===== src/rtl/addmul_pkg.sv =====
// addmul_pkg: shared operand width, multiplier state type and saturation constants
package addmul_pkg;
   localparam int DATA_W = 16;
   localparam int CNT_W = $clog2(DATA_W);
   localparam logic [DATA_W-1:0] SAT_POS = 16'h7FFF;
   localparam logic [DATA_W-1:0] SAT_NEG = 16'h8000;
   typedef enum logic [1:0] {IDLE, RUN, DONE} mul_state_e;
endpackage


===== src/rtl/addition_multiply_if.sv =====
// addition_multiply_if: operand, start and result bundle between calculator controller and arithmetic engine
interface addition_multiply_if;
   import addmul_pkg::*;
   logic [DATA_W-1:0] INn1;
   logic [DATA_W-1:0] INn2;
   logic              sub;
   logic              start_add;
   logic              start_mul;
   logic [DATA_W-1:0] add_out;
   logic              add_finish;
   logic              add_ovf;
   logic [DATA_W-1:0] mul_out;
   logic              mul_finish;
   logic              mul_ovf;
   logic              mul_busy;
   modport master (
      output INn1, INn2, sub, start_add, start_mul,
      input  add_out, add_finish, add_ovf, mul_out, mul_finish, mul_ovf, mul_busy
   );
   modport slave (
      input  INn1, INn2, sub, start_add, start_mul,
      output add_out, add_finish, add_ovf, mul_out, mul_finish, mul_ovf, mul_busy
   );
endinterface


===== src/rtl/mult_seq.sv =====
// mult_seq: unsigned 16x16 shift-add multiplier, one iteration per cycle, IDLE/RUN/DONE control
module mult_seq
   import addmul_pkg::*;
(
   input  logic                clk,
   input  logic                rst,
   input  logic                start,
   input  logic [DATA_W-1:0]   a,
   input  logic [DATA_W-1:0]   b,
   output logic                accept,
   output logic                busy,
   output logic                done,
   output logic [2*DATA_W-1:0] prod
);
   mul_state_e          state_q, state_d;
   logic [2*DATA_W-1:0] mcand_q, mcand_d, acc_q, acc_d;
   logic [DATA_W-1:0]   mplier_q, mplier_d;
   logic [CNT_W-1:0]    cnt_q, cnt_d;

   // state, operand and accumulator registers
   always_ff @(posedge clk) begin
      if (rst) begin
         state_q  <= IDLE;
         mcand_q  <= '0;
         mplier_q <= '0;
         acc_q    <= '0;
         cnt_q    <= '0;
      end else begin
         state_q  <= state_d;
         mcand_q  <= mcand_d;
         mplier_q <= mplier_d;
         acc_q    <= acc_d;
         cnt_q    <= cnt_d;
      end
   end

   // next state: a start is taken in IDLE or DONE (back-to-back), never mid-run
   always_comb begin
      state_d  = state_q;
      mcand_d  = mcand_q;
      mplier_d = mplier_q;
      acc_d    = acc_q;
      cnt_d    = cnt_q;
      accept   = start && state_q != RUN;
      if (accept) begin
         state_d  = RUN;
         mcand_d  = {{DATA_W{1'b0}}, a};
         mplier_d = b;
         acc_d    = '0;
         cnt_d    = '0;
      end else if (state_q == RUN) begin
         acc_d    = mplier_q[0] ? acc_q + mcand_q : acc_q;
         mcand_d  = mcand_q << 1;
         mplier_d = mplier_q >> 1;
         cnt_d    = cnt_q + 1'b1;
         state_d  = cnt_q == CNT_W'(DATA_W - 1) ? DONE : RUN;
      end else if (state_q == DONE) begin
         state_d = IDLE;
      end
   end

   assign busy = state_q != IDLE;
   assign done = state_q == DONE;
   assign prod = acc_q;
endmodule


===== src/rtl/addition_multiply.sv =====
// addition_multiply: signed 16-bit adder/subtractor and sequential multiplier; ADDMUL_SATURATE_EN selects saturating results
module addition_multiply
   import addmul_pkg::*;
(
   input logic                clk,
   input logic                nRST,
   addition_multiply_if.slave bus
);
   localparam int MSB = DATA_W - 1;
   logic [DATA_W-1:0]   add_out_q, add_out_d, mul_out_q, mul_out_d;
   logic                add_ovf_q, add_ovf_d, add_fin_q, add_fin_d;
   logic                mul_ovf_q, mul_ovf_d, mul_fin_q, mul_fin_d;
   logic                sign_q, sign_d;
   logic [DATA_W-1:0]   b_eff, sum, add_res, mag_a, mag_b, mul_res;
   logic                add_ovf_c, mul_ovf_c, accept, busy, done;
   logic [2*DATA_W-1:0] prod, sprod;

   mult_seq u_core (
      .clk    (clk),
      .rst    (nRST),
      .start  (bus.start_mul),
      .a      (mag_a),
      .b      (mag_b),
      .accept (accept),
      .busy   (busy),
      .done   (done),
      .prod   (prod)
   );

   // result, flag and sign registers
   always_ff @(posedge clk) begin
      if (nRST) begin
         add_out_q <= '0;
         add_ovf_q <= 1'b0;
         add_fin_q <= 1'b0;
         mul_out_q <= '0;
         mul_ovf_q <= 1'b0;
         mul_fin_q <= 1'b0;
         sign_q    <= 1'b0;
      end else begin
         add_out_q <= add_out_d;
         add_ovf_q <= add_ovf_d;
         add_fin_q <= add_fin_d;
         mul_out_q <= mul_out_d;
         mul_ovf_q <= mul_ovf_d;
         mul_fin_q <= mul_fin_d;
         sign_q    <= sign_d;
      end
   end

   // adder: subtract as A + ~B + 1; overflow when same-sign inputs give a result of the other sign
   always_comb begin
      b_eff     = bus.sub ? ~bus.INn2 : bus.INn2;
      sum       = bus.INn1 + b_eff + DATA_W'(bus.sub);
      add_ovf_c = (bus.INn1[MSB] == b_eff[MSB]) && (sum[MSB] != bus.INn1[MSB]);
`ifdef ADDMUL_SATURATE_EN
      add_res   = add_ovf_c ? (bus.INn1[MSB] ? SAT_NEG : SAT_POS) : sum;
`else
      add_res   = sum;
`endif
      add_out_d = bus.start_add ? add_res : add_out_q;
      add_ovf_d = bus.start_add ? add_ovf_c : add_ovf_q;
      add_fin_d = bus.start_add;
   end

   // multiplier sign handling: magnitudes into the core, sign re-applied to the 32-bit product on completion
   always_comb begin
      mag_a     = bus.INn1[MSB] ? -bus.INn1 : bus.INn1;
      mag_b     = bus.INn2[MSB] ? -bus.INn2 : bus.INn2;
      sign_d    = accept ? bus.INn1[MSB] ^ bus.INn2[MSB] : sign_q;
      sprod     = sign_q ? -prod : prod;
      mul_ovf_c = sprod[2*DATA_W-1:MSB] != {(DATA_W + 1){sprod[2*DATA_W-1]}};
`ifdef ADDMUL_SATURATE_EN
      mul_res   = mul_ovf_c ? (sprod[2*DATA_W-1] ? SAT_NEG : SAT_POS) : sprod[MSB:0];
`else
      mul_res   = sprod[MSB:0];
`endif
      mul_out_d = done ? mul_res : mul_out_q;
      mul_ovf_d = done ? mul_ovf_c : mul_ovf_q;
      mul_fin_d = done;
   end

   assign bus.add_out    = add_out_q;
   assign bus.add_ovf    = add_ovf_q;
   assign bus.add_finish = add_fin_q;
   assign bus.mul_out    = mul_out_q;
   assign bus.mul_ovf    = mul_ovf_q;
   assign bus.mul_finish = mul_fin_q;
   assign bus.mul_busy   = busy;
endmodule


===== src/flat_wrapper.sv =====
// flat-port wrapper written by rule: the top's interface ports become plain ports
module addition_multiply_flat import addmul_pkg::*;
  (clk, nRST, bus_INn1, bus_INn2, bus_sub, bus_start_add, bus_start_mul, bus_add_out, bus_add_finish, bus_add_ovf, bus_mul_out, bus_mul_finish, bus_mul_ovf, bus_mul_busy);
  addition_multiply_if bus_i ();
  input logic clk;
  input logic nRST;
  input wire logic [$bits(bus_i.INn1)-1:0] bus_INn1;
  input wire logic [$bits(bus_i.INn2)-1:0] bus_INn2;
  input wire logic [$bits(bus_i.sub)-1:0] bus_sub;
  input wire logic [$bits(bus_i.start_add)-1:0] bus_start_add;
  input wire logic [$bits(bus_i.start_mul)-1:0] bus_start_mul;
  output wire logic [$bits(bus_i.add_out)-1:0] bus_add_out;
  output wire logic [$bits(bus_i.add_finish)-1:0] bus_add_finish;
  output wire logic [$bits(bus_i.add_ovf)-1:0] bus_add_ovf;
  output wire logic [$bits(bus_i.mul_out)-1:0] bus_mul_out;
  output wire logic [$bits(bus_i.mul_finish)-1:0] bus_mul_finish;
  output wire logic [$bits(bus_i.mul_ovf)-1:0] bus_mul_ovf;
  output wire logic [$bits(bus_i.mul_busy)-1:0] bus_mul_busy;
  assign bus_i.INn1 = bus_INn1;
  assign bus_i.INn2 = bus_INn2;
  assign bus_i.sub = bus_sub;
  assign bus_i.start_add = bus_start_add;
  assign bus_i.start_mul = bus_start_mul;
  assign bus_add_out = bus_i.add_out;
  assign bus_add_finish = bus_i.add_finish;
  assign bus_add_ovf = bus_i.add_ovf;
  assign bus_mul_out = bus_i.mul_out;
  assign bus_mul_finish = bus_i.mul_finish;
  assign bus_mul_ovf = bus_i.mul_ovf;
  assign bus_mul_busy = bus_i.mul_busy;
  addition_multiply u_core (.clk(clk), .nRST(nRST), .bus(bus_i));
endmodule

===== config.mk =====
export PLATFORM = asap7
export DESIGN_NAME = addition_multiply_flat
export DESIGN_NICKNAME = d
export VERILOG_FILES = /design/src/rtl/addmul_pkg.sv /design/src/rtl/addition_multiply_if.sv /design/src/rtl/mult_seq.sv /design/src/rtl/addition_multiply.sv /design/src/flat_wrapper.sv
export SDC_FILE = /design/constraint.sdc
export NUM_CORES = 1
export LEC_CHECK = 0
export ABC_AREA = 1
export BUFFER_PORTS_ARGS = -buffer_cell BUFx2_ASAP7_75t_R
export CAP_MARGIN = 10
export CELL_PAD_IN_SITES_DETAIL_PLACEMENT = 0
export CELL_PAD_IN_SITES_GLOBAL_PLACEMENT = 2
export CORE_ASPECT_RATIO = 1.1
export CORE_MARGIN = 1.2
export CORE_UTILIZATION = 36
export CORNER = BC
export CTS_BUF_LIST = BUFx4_ASAP7_75t_R
export CTS_CLUSTER_DIAMETER = 30
export DETAILED_ROUTE_END_ITERATION = 8
export PLACE_DENSITY = 0.9
export REMOVE_ABC_BUFFERS = 1
export SLEW_MARGIN = 10
export SYNTH_ARGS = -nofsm -noshare
export SYNTH_HDL_FRONTEND = slang
export SYNTH_SLANG_ARGS = --single-unit

===== constraint.sdc =====
# times in ps, capacitances in fF
create_clock -name clk -period 240 [get_ports clk]
set_input_delay 12 -clock clk [delete_from_list [all_inputs] [get_ports clk]]
set_output_delay 12 -clock clk [all_outputs]
set_load 10 [all_outputs]

==> flow_summary.ini, run 1 <==
[status]
outcome = finished clean

[drt]
drc = 0
m2_length_mm = 1.39
dr.pass1.iters = 4
vias = 11476
m3_wirelength_mm = 1.85
avgRoutedWirePerCell_um = 2.00
antenna_left = 0
routed_wl_mm = 3.49
drtIter0Drc = 184
routed_via_density = 6.57
wl_m4_um = 206

[die]
die_area_um2 = 539
start_util = 0.365
coreArea_um2 = 427
die_h_um = 24.2
pin_count = 74
die_w_um = 22.2
row_count = 80

[layout]
nets = 1613
n_antenna_cell = 0
area_growth_pct = 14.6
drive_above_1_share = 0.416
fillers = 2126
fin_util = 0.419

[place]
gp_congestion = 0.575
place.port_buffers = 73
place_ws_ps = -3.73
dp_hpwl_mm = 2.77

[worst_setup_path]
crit_type = reg2reg
cp.required_ps = 286
reg2reg_slack_ps = 5
start_kind = register
cp_max_fo = 4
arrival_ps = 280
timing.rr.end = u_core.u_core.prod[22]
r2r_cells = 10
r2r-start = u_core.u_core.prod[12]
crit_path_end_kind = register

[sta]
slew_viol_final = 0
tightest_slew_ps = 105
setup_viol = 0
setup_ws_ps = 5.49
hold_viol = 0
slew_headroom = 0.672
max_freq_mhz = 4260
finalCritPeriodShare = 0.977
clock_skew_ps = 4.43
rsz0062_at_grt = true
fin_crit_ps = 235

[yosys]
ys_warn_count = 1
yosysSeqAreaShare = 0.230
syn_area_um2 = 156
netlist_instances = 1374
post_synth.cell_area_avg_um2 = 0.114
postSynth.asyncResetShare = 0
synthFlopType = DFFHQNx1
synth.distinct_cells = 38
ys_ff_latch = 123

[clocking]
clk_latency_ps = 58
cts.sinks = 123
numCtsBuffers = 17
cts_buffer_depth = 2
clkTransAtPathRegs_ps = 18
cts_root_buf = BUFx4
h-tree-depth = 4
cts_tree = built

[power_and_ir_drop]
vdd_drop_max_v = 0.00403
power.switching_w = 0.000768
cellPowerDensity_mw_per_mm2 = 12200
clock_power_share = 0.259
switching_share = 0.353
internal_power_w = 0.00140
combPwrFrac = 0.355
pwr-share-seq = 0.387
power_w = 0.00217
power_leakage_nw = 129

[hold_path]
hold_start = bus_INn1[8]
min_path_cells = 5
min_path_type = in2reg
hold_path_end = u_core.u_core.mcand_q[8]

[global_route]
gr-total-overflow = 0
grt_max_degree = 54
grt_pass1_wl_mm = 5.52
grt_pass1_vias = 10950
gr-usage-all-layers = 0.0789

[flow_run]
drv_cap = 0
-- logic make-up (layout without fill, tap and decap cells) --
kind of cell | after synthesis | after routing | synth area share
AOI/OAI and AO/OA | 421 | 421 | 0.280
and+or+nand+nor | 416 | 416 | 0.244
DFF | 123 | 123 | 0.230
adders and majority gates | 16 | 16 | 0.0149
xor gates and xnor gates | 138 | 138 | 0.143
buffers and inverters | 260 | 472 | 0.0881
-- cell usage after synthesis, types with 3 or more instances --
library cell,count,area [um2]
NAND2x1,131,11.5
BUFx3,6,0.525
BUFx2,45,3.28
AND3x1,22,1.92
NAND3x1,11,1.76
INVx2,4,0.233
OR2x2,13,1.14
OAI21x1,57,6.65
NOR2x1,131,11.5
INVx1,198,8.66
OA211x2,14,1.63
XNOR2x2,42,6.74
AND2x2,87,7.61
OA21x2,95,9.70
NOR2x2,5,0.729
XOR2x1,8,1.40
AO21x1,142,12.4
XOR2x2,86,13.8
NAND2x2,6,0.875
AOI21x1,89,10.4
BUFx4f,3,0.350
FAx1,3,0.612
BUFx6f,3,0.437
MAJx2,13,1.71
DFFHQNx1,123,35.9
AO32x1,19,2.22
-- power by group through the flow --
stage	registers, W	clock network [W]	logic [W]
after global routing	0.000841	0.000595	0.000803
after global placement	0.000868	0	0.000732
after floorplan	0.000871	0	0.000596
after detailed placement	0.000868	0	0.000734
final	0.000840	0.000562	0.000770
after CTS	0.000840	0.000570	0.000765
-- critical path, cell delays in order (launching register included) --
cell,delay (ps)
DFFHQNx2,55
BUFx3,20
XNOR2x2,26
NOR2x1,15
AND2x2,21
AND2x2,16
NAND2x1,13
AOI21x1,12
NOR2x1,10
XNOR2x2,26
AOI21x1,8
-- flip-flops by register name (all words and copies together) (netlist names) --
| register | cells |
|---|---|
| u_core.bus.mul_out | 16 |
| u_core.u_core.cnt_q | 4 |
| u_core.bus.add_out | 16 |
| u_core.sign_q | 1 |
| u_core.u_core.mcand_q | 32 |
| u_core.bus.mul_finish | 1 |
| u_core.u_core.state_q | 2 |
| u_core.u_core.prod | 32 |
| u_core.bus.add_ovf | 1 |
| u_core.u_core.mplier_q | 16 |
| u_core.bus.mul_ovf | 1 |
| u_core.bus.add_finish | 1 |
-- stage by stage --
step / hold WS [ps] / TNS [ps] / cell area (um2) / instances
2_1_floorplan: 6.73 / -16164 / 151 / 1316
6_report: 3.63 / 0 / 179 / 1746
5_1_grt: 0.459 / -2.72 / 179 / 1746
3_5_place_dp: 35.4 / -6.55 / 169 / 1634
4_1_cts: 0.166 / 0 / 177 / 1730
3_3_place_gp: 35.7 / -4.74 / 169 / 1634
-- layout by cell type (no fill, tap or decap), types with 8 or more instances in the layout --
cell,n
AND2x2,87
AND3x1,22
AO21x1,140
AO32x1,19
AOI21x1,89
BUFx2,141
BUFx3,87
BUFx4,21
BUFx6f,10
DFFHQNx1,110
DFFHQNx2,13
INVx1,197
MAJx2,13
NAND2x1,126
NAND2x2,11
NAND3x1,11
NOR2x1,130
OA211x2,14
OA21x2,95
OAI21x1,57
OR2x2,13
XNOR2x2,42
XOR2x1,8
XOR2x2,86
-- area by class of cell --
type,instances,area [um2],area share
clock buffers,21,2.14,0.0120
repair buffers,238,19.3,0.108
multi-input cells,991,107,0.597
flip-flops and latches,123,36.1,0.202
clock inverters,11,0.889,0.00498
well taps,160,4.67,0.0261
inverters,202,8.91,0.0498
-- repair_timing --
action	4_1_cts	5_1_grt
endpoints found under the setup margin	4	10
gates resized for setup	1	21
hold buffers	63	5
hold endpoints to repair	42	5
setup buffers	1	11
pin swaps	0	9
-- metal layers --
layer	global-route usage	up-vias	part of all wire
M1	-	4790	-
M2	0.172	6256	0.40
M3	0.175	385	0.53
M4	0.0216	45	0.059
M5	0.0107	0	0.012
M6	0	0	0
M7	0	-	0
-- how the worst max path moves through the flow --
stage / from / endpoint / cells past startpoint
2_1_floorplan: u_core.u_core.state_q[1] / u_core.u_core.prod[18] / 7
4_1_cts: u_core.u_core.prod[1] / u_core.u_core.prod[22] / 11
3_5_place_dp: u_core.u_core.prod[0] / u_core.u_core.prod[18] / 11
6_report: u_core.u_core.prod[12] / u_core.u_core.prod[22] / 10
5_1_grt: u_core.u_core.prod[9] / u_core.bus.mul_ovf / 12
3_3_place_gp: u_core.u_core.prod[0] / u_core.u_core.prod[22] / 11
(Power assumes the default switching activity.)
==> run 2, diff against run 1 <==
--- a/config.mk
+++ b/config.mk
@@ -5,19 +5,19 @@
 export SDC_FILE = /design/constraint.sdc
 export NUM_CORES = 1
 export LEC_CHECK = 0
-export ABC_AREA = 1
 export BUFFER_PORTS_ARGS = -buffer_cell BUFx2_ASAP7_75t_R
 export CAP_MARGIN = 10
 export CELL_PAD_IN_SITES_DETAIL_PLACEMENT = 0
 export CELL_PAD_IN_SITES_GLOBAL_PLACEMENT = 2
 export CORE_ASPECT_RATIO = 1.1
 export CORE_MARGIN = 1.2
-export CORE_UTILIZATION = 36
+export CORE_UTILIZATION = 37
 export CORNER = BC
 export CTS_BUF_LIST = BUFx4_ASAP7_75t_R
 export CTS_CLUSTER_DIAMETER = 30
+export CTS_CLUSTER_SIZE = 16
 export DETAILED_ROUTE_END_ITERATION = 8
-export PLACE_DENSITY = 0.9
+export PLACE_DENSITY = 0.91
 export REMOVE_ABC_BUFFERS = 1
 export SLEW_MARGIN = 10
 export SYNTH_ARGS = -nofsm -noshare
==> run 2 against run 1 <==
  * Sequential power is 1% higher
  * Largest cell class unchanged
  * Sequential share of layout area is 0.84 points lower
  * Cell count shrank 1.4%
  * Non-clock buffer count increased by 99
  * Clock skew is 0.89 ps lower
  * Utilization up 2.5 points
  * Power down 2.8%
  * Die area decreased by 1.4%
  * Wire length up 1.5%
  * The run now ends with setup timing unresolved
  * Combinational power decreased by 4.4%
  * Sequential cell count stayed put
==> flow_summary.ini, run 2 <==
[global_route]
use_m4 = 0.0227
grt_max_degree = 37
m3_usage = 0.171
grt_pass1_vias = 11586
gr-usage-all-layers = 0.0802
grt_use_m2 = 0.181
gr-max-usage-layer = M2
grt_pass1_wl_mm = 5.63
gr-total-overflow = 0

[layout]
n_antenna_cell = 0
final_cell_mix = BUFx3 (215), DFFHQNx1 (122), BUFx2 (105)
drive_above_1_share = 0.545
nets = 1592
stdcell_area_um2 = 186
area_growth_pct = 17.6
fillers = 2081
final_common_cell = BUFx3
fin_util = 0.444

[yosys]
netlist.top_cell.by_area = DFFHQNx1
postSynth.asyncResetShare = 0
synth.most_common_cell = DFFHQNx1
syn_area_um2 = 158
ys_warn_count = 1
netlist_instances = 1308
post_synth.cell_area_avg_um2 = 0.121
synth_area_leaders = DFFHQNx1 (23%), XNOR2x2 (9.2%), XOR2x2 (5.6%)
yosysSeqAreaShare = 0.227
synth_top_area_frac = 0.227
yosys-top-cells-count = DFFHQNx1 (123), INVx1 (103), BUFx2 (97)
synth.distinct_cells = 47
synthFlopType = DFFHQNx1
ys_ff_latch = 123

[sta]
slew_headroom = 0.680
hold_viol = 0
clock_skew_ps = 3.54
rsz0062_at_grt = true
setup_ws_ps = -38.5
slew_viol_final = 0
fin_crit_ps = 279
tightest_slew_ps = 103
setup_viol = 24
max_freq_mhz = 3590
finalCritPeriodShare = 1.16

[worst_setup_path]
timing.rr.end = u_core.u_core.prod[20]
crit_path_end_kind = register
cpLargestDelayFamily = compound AO/OA/AOI/OAI gates
cp_max_fo = 4
cpPeakStageDelay_ps = 43
reg2reg_slack_ps = -39
critPathMostFrequentCell = OA21x2
cp_slowest_cell = DFFHQNx1
arrival_ps = 329
startpoint = u_core.u_core.prod[0]
cp.required_ps = 290
r2r_cells = 11
start_kind = register
path_cells = NOR2x1 > FAx1 > MAJx2 > OA221x2 > OR4x1 > AO21x1 > AO21x2 > OA21x2 > XNOR2x2 > AND3x1 > OA21x2
cp_num_buf_inv = 0
cp_num_cells = 11
crit_type = reg2reg
r2r-start = u_core.u_core.prod[0]

[die]
row_count = 79
start_util = 0.377
die_h_um = 24.1
pin_count = 74
coreArea_um2 = 418
die_w_um = 22.1
die_area_um2 = 532

[clocking]
cts.sinks = 123
h-tree-depth = 4
cts_root_buf = BUFx4
numCtsBuffers = 17
cts_buffer_depth = 2
cts_tree = built
clkTransAtPathRegs_ps = 18
clk_latency_ps = 58

[flow_run]
drv_cap = 0

[status]
outcome = finished with violations
violations = setup timing

[power_and_ir_drop]
power_w = 0.00211
clock_power_share = 0.248
switching_share = 0.337
power_leakage_nw = 146
pwr-share-seq = 0.403
cellPowerDensity_mw_per_mm2 = 11400
vdd_drop_max_v = 0.00414
power.switching_w = 0.000712
combPwrFrac = 0.348
internal_power_w = 0.00140

[hold_path]
hold_path_end = u_core.u_core.mplier_q[13]
min_path_type = in2reg
min_path_cells = 5
hold_start = bus_INn2[13]

[drt]
drc = 0
routed_via_density = 7.16
antenna_left = 0
drtIter0Drc = 251
routed_wl_mm = 3.54
avgRoutedWirePerCell_um = 2.06
dr.pass1.iters = 4
vias = 12331

[place]
place.port_buffers = 73
dp_hpwl_mm = 2.75
placed_area_um2 = 179
place_ws_ps = -48.5
gp_congestion = 0.562
[run 2: cell count changes in the layout (fill, tap and decap cells not counted), sizes merged, moves of 34 or more]
| cell | change |
|---|---|
| BUF | +95 |
| OA211 | +53 |
| OR3 | +81 |
| AOI21 | -63 |
| NAND2 | -66 |
| NOR2 | -80 |
| AND3 | +34 |
| INV | -95 |
| XNOR2 | +50 |
| AO21 | -57 |
| XOR2 | -39 |
[run 2: what timing repair did]
item	CTS	global route
gates resized for setup	8	1
pin swaps	50	18
setup buffers	8	1
setup endpoints to repair	24	24
endpoints found under the hold margin	30	1
hold buffers	31	1
[run 2: logic make-up (layout without fill, tap and decap cells)]
logic type	after synthesis	in the layout	share of synthesized area
AND/OR/NAND/NOR	433	433	0.253
AO/OA/AOI/OAI	353	353	0.254
buffers and inverters	216	472	0.0837
XOR/XNOR	149	149	0.152
flip-flops	123	123	0.227
adder cells (fa/ha/maj)	34	34	0.0297
[run 2: tightest hold or removal path, delay by kind of cell]
family          cells  cell delay (ps)
xor+xnor            1               17
buf+inv             2               26
simple gates        1                6
compound gates      1               14
[run 2: stage by stage]
stage                     hold WS (ps)  TNS (ps)  instances
after global placement            39.2     -1094       1650
after global routing             0.478      -806       1722
final                             4.29      -655       1722
after detailed placement          39.8     -1154       1650
after CTS                        0.683      -618       1720
after floorplan                   6.73     -6789       1196
[run 2: layout make-up]
cell class                 count  area [um2]  share of cell area
clock buffer                  17        1.74             0.00935
clock inverter                14        1.02             0.00550
inverter                     104        4.58              0.0247
multi-input combinational    969         109               0.587
sequential                   123        35.9               0.193
tap                          158        4.61              0.0248
timing repair buffer         337        28.9               0.156
[run 2: power groups by stage]
stage               clock network (W)  registers, W  logic (W)
floorplan                           0      0.000896   0.000506
global placement                    0      0.000880   0.000717
detailed placement                  0      0.000880   0.000720
CTS                          0.000532      0.000852   0.000736
global route                 0.000556      0.000854   0.000763
finish                       0.000524      0.000852   0.000736
[run 2: how the worst max path moves through the flow]
| stage | endpoint | slack, ps |
|---|---|---|
| final | u_core.u_core.prod[20] | -39 |
| after global routing | u_core.u_core.prod[20] | -46 |
| after CTS | u_core.u_core.prod[20] | -37 |
| after detailed placement | u_core.u_core.prod[20] | -49 |
| after global placement | u_core.u_core.prod[20] | -46 |
| after floorplan | u_core.u_core.prod[29] | -152 |
[run 2: per-layer routing]
| layer | vias up | wire (um) | share of wire |
|---|---|---|---|
| M7 | - | 0 | 0 |
| M6 | 0 | 0 | 0 |
| M5 | 0 | 49 | 0.014 |
| M4 | 55 | 262 | 0.074 |
| M3 | 503 | 1820 | 0.51 |
| M2 | 6777 | 1410 | 0.40 |
| M1 | 4996 | - | - |
==> run 3, diff against run 2 <==
--- a/config.mk
+++ b/config.mk
@@ -10,7 +10,7 @@
 export CELL_PAD_IN_SITES_DETAIL_PLACEMENT = 0
 export CELL_PAD_IN_SITES_GLOBAL_PLACEMENT = 2
 export CORE_ASPECT_RATIO = 1.1
-export CORE_MARGIN = 1.2
+export CORE_MARGIN = 3
 export CORE_UTILIZATION = 37
 export CORNER = BC
 export CTS_BUF_LIST = BUFx4_ASAP7_75t_R
@@ -18,6 +18,7 @@
 export CTS_CLUSTER_SIZE = 16
 export DETAILED_ROUTE_END_ITERATION = 8
 export PLACE_DENSITY = 0.91
+export RECOVER_POWER = 50
 export REMOVE_ABC_BUFFERS = 1
 export SLEW_MARGIN = 10
 export SYNTH_ARGS = -nofsm -noshare
==> run 3 against run 2 <==
  * The flow still finishes with violations (setup timing)
  * Via count up 1.1%
  * Die area is 34% higher
  * Clock power increased by 6.7%
  * Utilization decreased by 0.29 points
  * Fmax increased by 0.96%
  * Hold slack lost 0.84 ps
  * Cell area down 0.38%
  * Combinational power shrank 0.7%
  * Sequential cell count unchanged
  * Power rose by 1.4%
==> flow_summary.ini, run 3 (synthesis results as in run 2) <==
[status]
outcome = finished with violations
violations = setup timing

[sta]
setup_viol = 24
hold_viol = 0
setup_ws_ps = -35.9
rsz0062_at_grt = true
slew_headroom = 0.617
tightest_slew_ps = 123
slew_viol_final = 0
fin_crit_ps = 276
max_freq_mhz = 3620
clock_skew_ps = 4.99
finalCritPeriodShare = 1.15

[global_route]
gr-total-overflow = 0
gr-usage-all-layers = 0.0606
grt_max_degree = 37
grt_pass1_vias = 11565
grt_pass1_wl_mm = 5.76

[die]
coreArea_um2 = 419
start_util = 0.376
die_area_um2 = 711
pin_count = 74
die_w_um = 25.7
row_count = 79
die_h_um = 27.7

[clocking]
numCtsBuffers = 17
clkTransAtPathRegs_ps = 18
h-tree-depth = 4
clk_latency_ps = 57
cts_tree = built
cts_root_buf = BUFx4
cts.sinks = 123
cts_buffer_depth = 2

[drt]
drtIter0Drc = 209
vias = 12461
avgRoutedWirePerCell_um = 2.13
routed_wl_mm = 3.66
antenna_left = 0
dr.pass1.iters = 4
drc = 0
routed_via_density = 7.27

[flow_run]
drv_cap = 0

[worst_setup_path]
cp_slowest_cell = DFFHQNx1
crit_type = reg2reg
path_cells = NOR2x1 > FAx1 > MAJx2 > OA221x2 > OR4x1 > AO21x1 > AO21x2 > OA21x2 > XNOR2x2 > AND3x1 > OA21x2
critPathMostFrequentCell = OA21x2
arrival_ps = 324
cp_max_fo = 4
cp.required_ps = 288
cpPeakStageDelay_ps = 42
cpLargestDelayFamily = compound AO/OA/AOI/OAI gates
crit_path_end_kind = register
cp_num_buf_inv = 0
start_kind = register

[layout]
final_cell_mix = BUFx3 (209), DFFHQNx1 (122), BUFx2 (105)
final_common_cell = BUFx3
area_growth_pct = 17.2
stdcell_area_um2 = 185
nets = 1583
fillers = 2117
n_antenna_cell = 0
drive_above_1_share = 0.543
fin_util = 0.441

[power_and_ir_drop]
vdd_drop_max_v = 0.00342
cellPowerDensity_mw_per_mm2 = 11600
power_leakage_nw = 145

[place]
gp_congestion = 0.580
dp_hpwl_mm = 2.88
place.port_buffers = 73
placed_area_um2 = 179

[hold_path]
min_path_type = in2reg
==> run 3: cell count changes in the layout (fill, tap and decap cells not counted) <==
cell / previous run / this run
BUFx4: 17 / 20
BUFx3: 215 / 209
NAND2x2: 1 / 2
INVx3: 3 / 4
INVx4: 4 / 1
NAND2x1: 70 / 69
INVx2: 8 / 6
BUFx6f: 17 / 14
INVx5: 1 / 3
==> run 3: timing repair <==
action                                 CTS  global route
resized for setup                        7             2
endpoints found under the hold margin   27             0
pin swaps                               43             7
setup buffers                            7             3
setup endpoints to repair               24            24
hold buffers                            25             0
==> run 3: layout make-up <==
| cell class | instances | area (um2) | area share |
|---|---|---|---|
| tap | 158 | 4.61 | 0.0249 |
| clock inverter | 12 | 0.919 | 0.00497 |
| timing repair buffer | 328 | 28.0 | 0.151 |
| clock buffer | 20 | 2.04 | 0.0110 |
| sequential | 123 | 35.9 | 0.194 |
| inverter | 104 | 4.58 | 0.0248 |
| multi-input combinational | 969 | 109 | 0.589 |
==> run 3: worst reg2reg max path, delay by kind of cell (launching register included) <==
family / cells / stage delay [ps]
AOI/OAI and AO/OA: 5 / 101
and+or+nand+nor: 3 / 61
adders and majority gates: 2 / 44
DFF: 1 / 42
xor gates and xnor gates: 1 / 22
==> run 3: path summary, 6_finish.rpt <==
kind,slack (ps),from,cells past startpoint,end
worst max-delay path,-36,u_core.u_core.mcand_q[0],11,u_core.u_core.prod[20]
worst max register to register,-36,u_core.u_core.mcand_q[0],11,u_core.u_core.prod[20]
worst min-delay path,3,bus_INn2[14],5,u_core.u_core.mplier_q[15]
worst min register to register,40,u_core.u_core.mplier_q[1],1,u_core.u_core.mplier_q[0]
==> run 3: layer usage <==
metal	GRT usage	up-vias	routed length [um]
M1	-	4980	-
M2	0.128	6891	1390
M3	0.131	523	1880
M4	0.0219	65	318
M5	0.00952	2	62
M6	0	0	0
M7	0	-	0
==> run 3: report_power, final <==
part	switching, W	leakage (nW)	total, W	internal, W
sequential	0.0000312	20.1	0.000851	0.000820
clock	0.000336	2.16	0.000559	0.000223
combinational	0.000351	122	0.000731	0.000380
==> run 3: stage by stage <==
stage               total power (W)  setup TNS, ps  setup slack [ps]  hold slack, ps  instances
floorplan                   0.00140          -6789              -152            6.73       1196
global placement            0.00160          -1105             -47.4            39.0       1647
detailed placement          0.00160          -1143             -48.6            39.5       1647
CTS                         0.00215           -567             -34.2            1.08       1711
global route                0.00220           -774             -42.1           0.909       1714
finish                      0.00214           -629             -35.9            3.45       1714
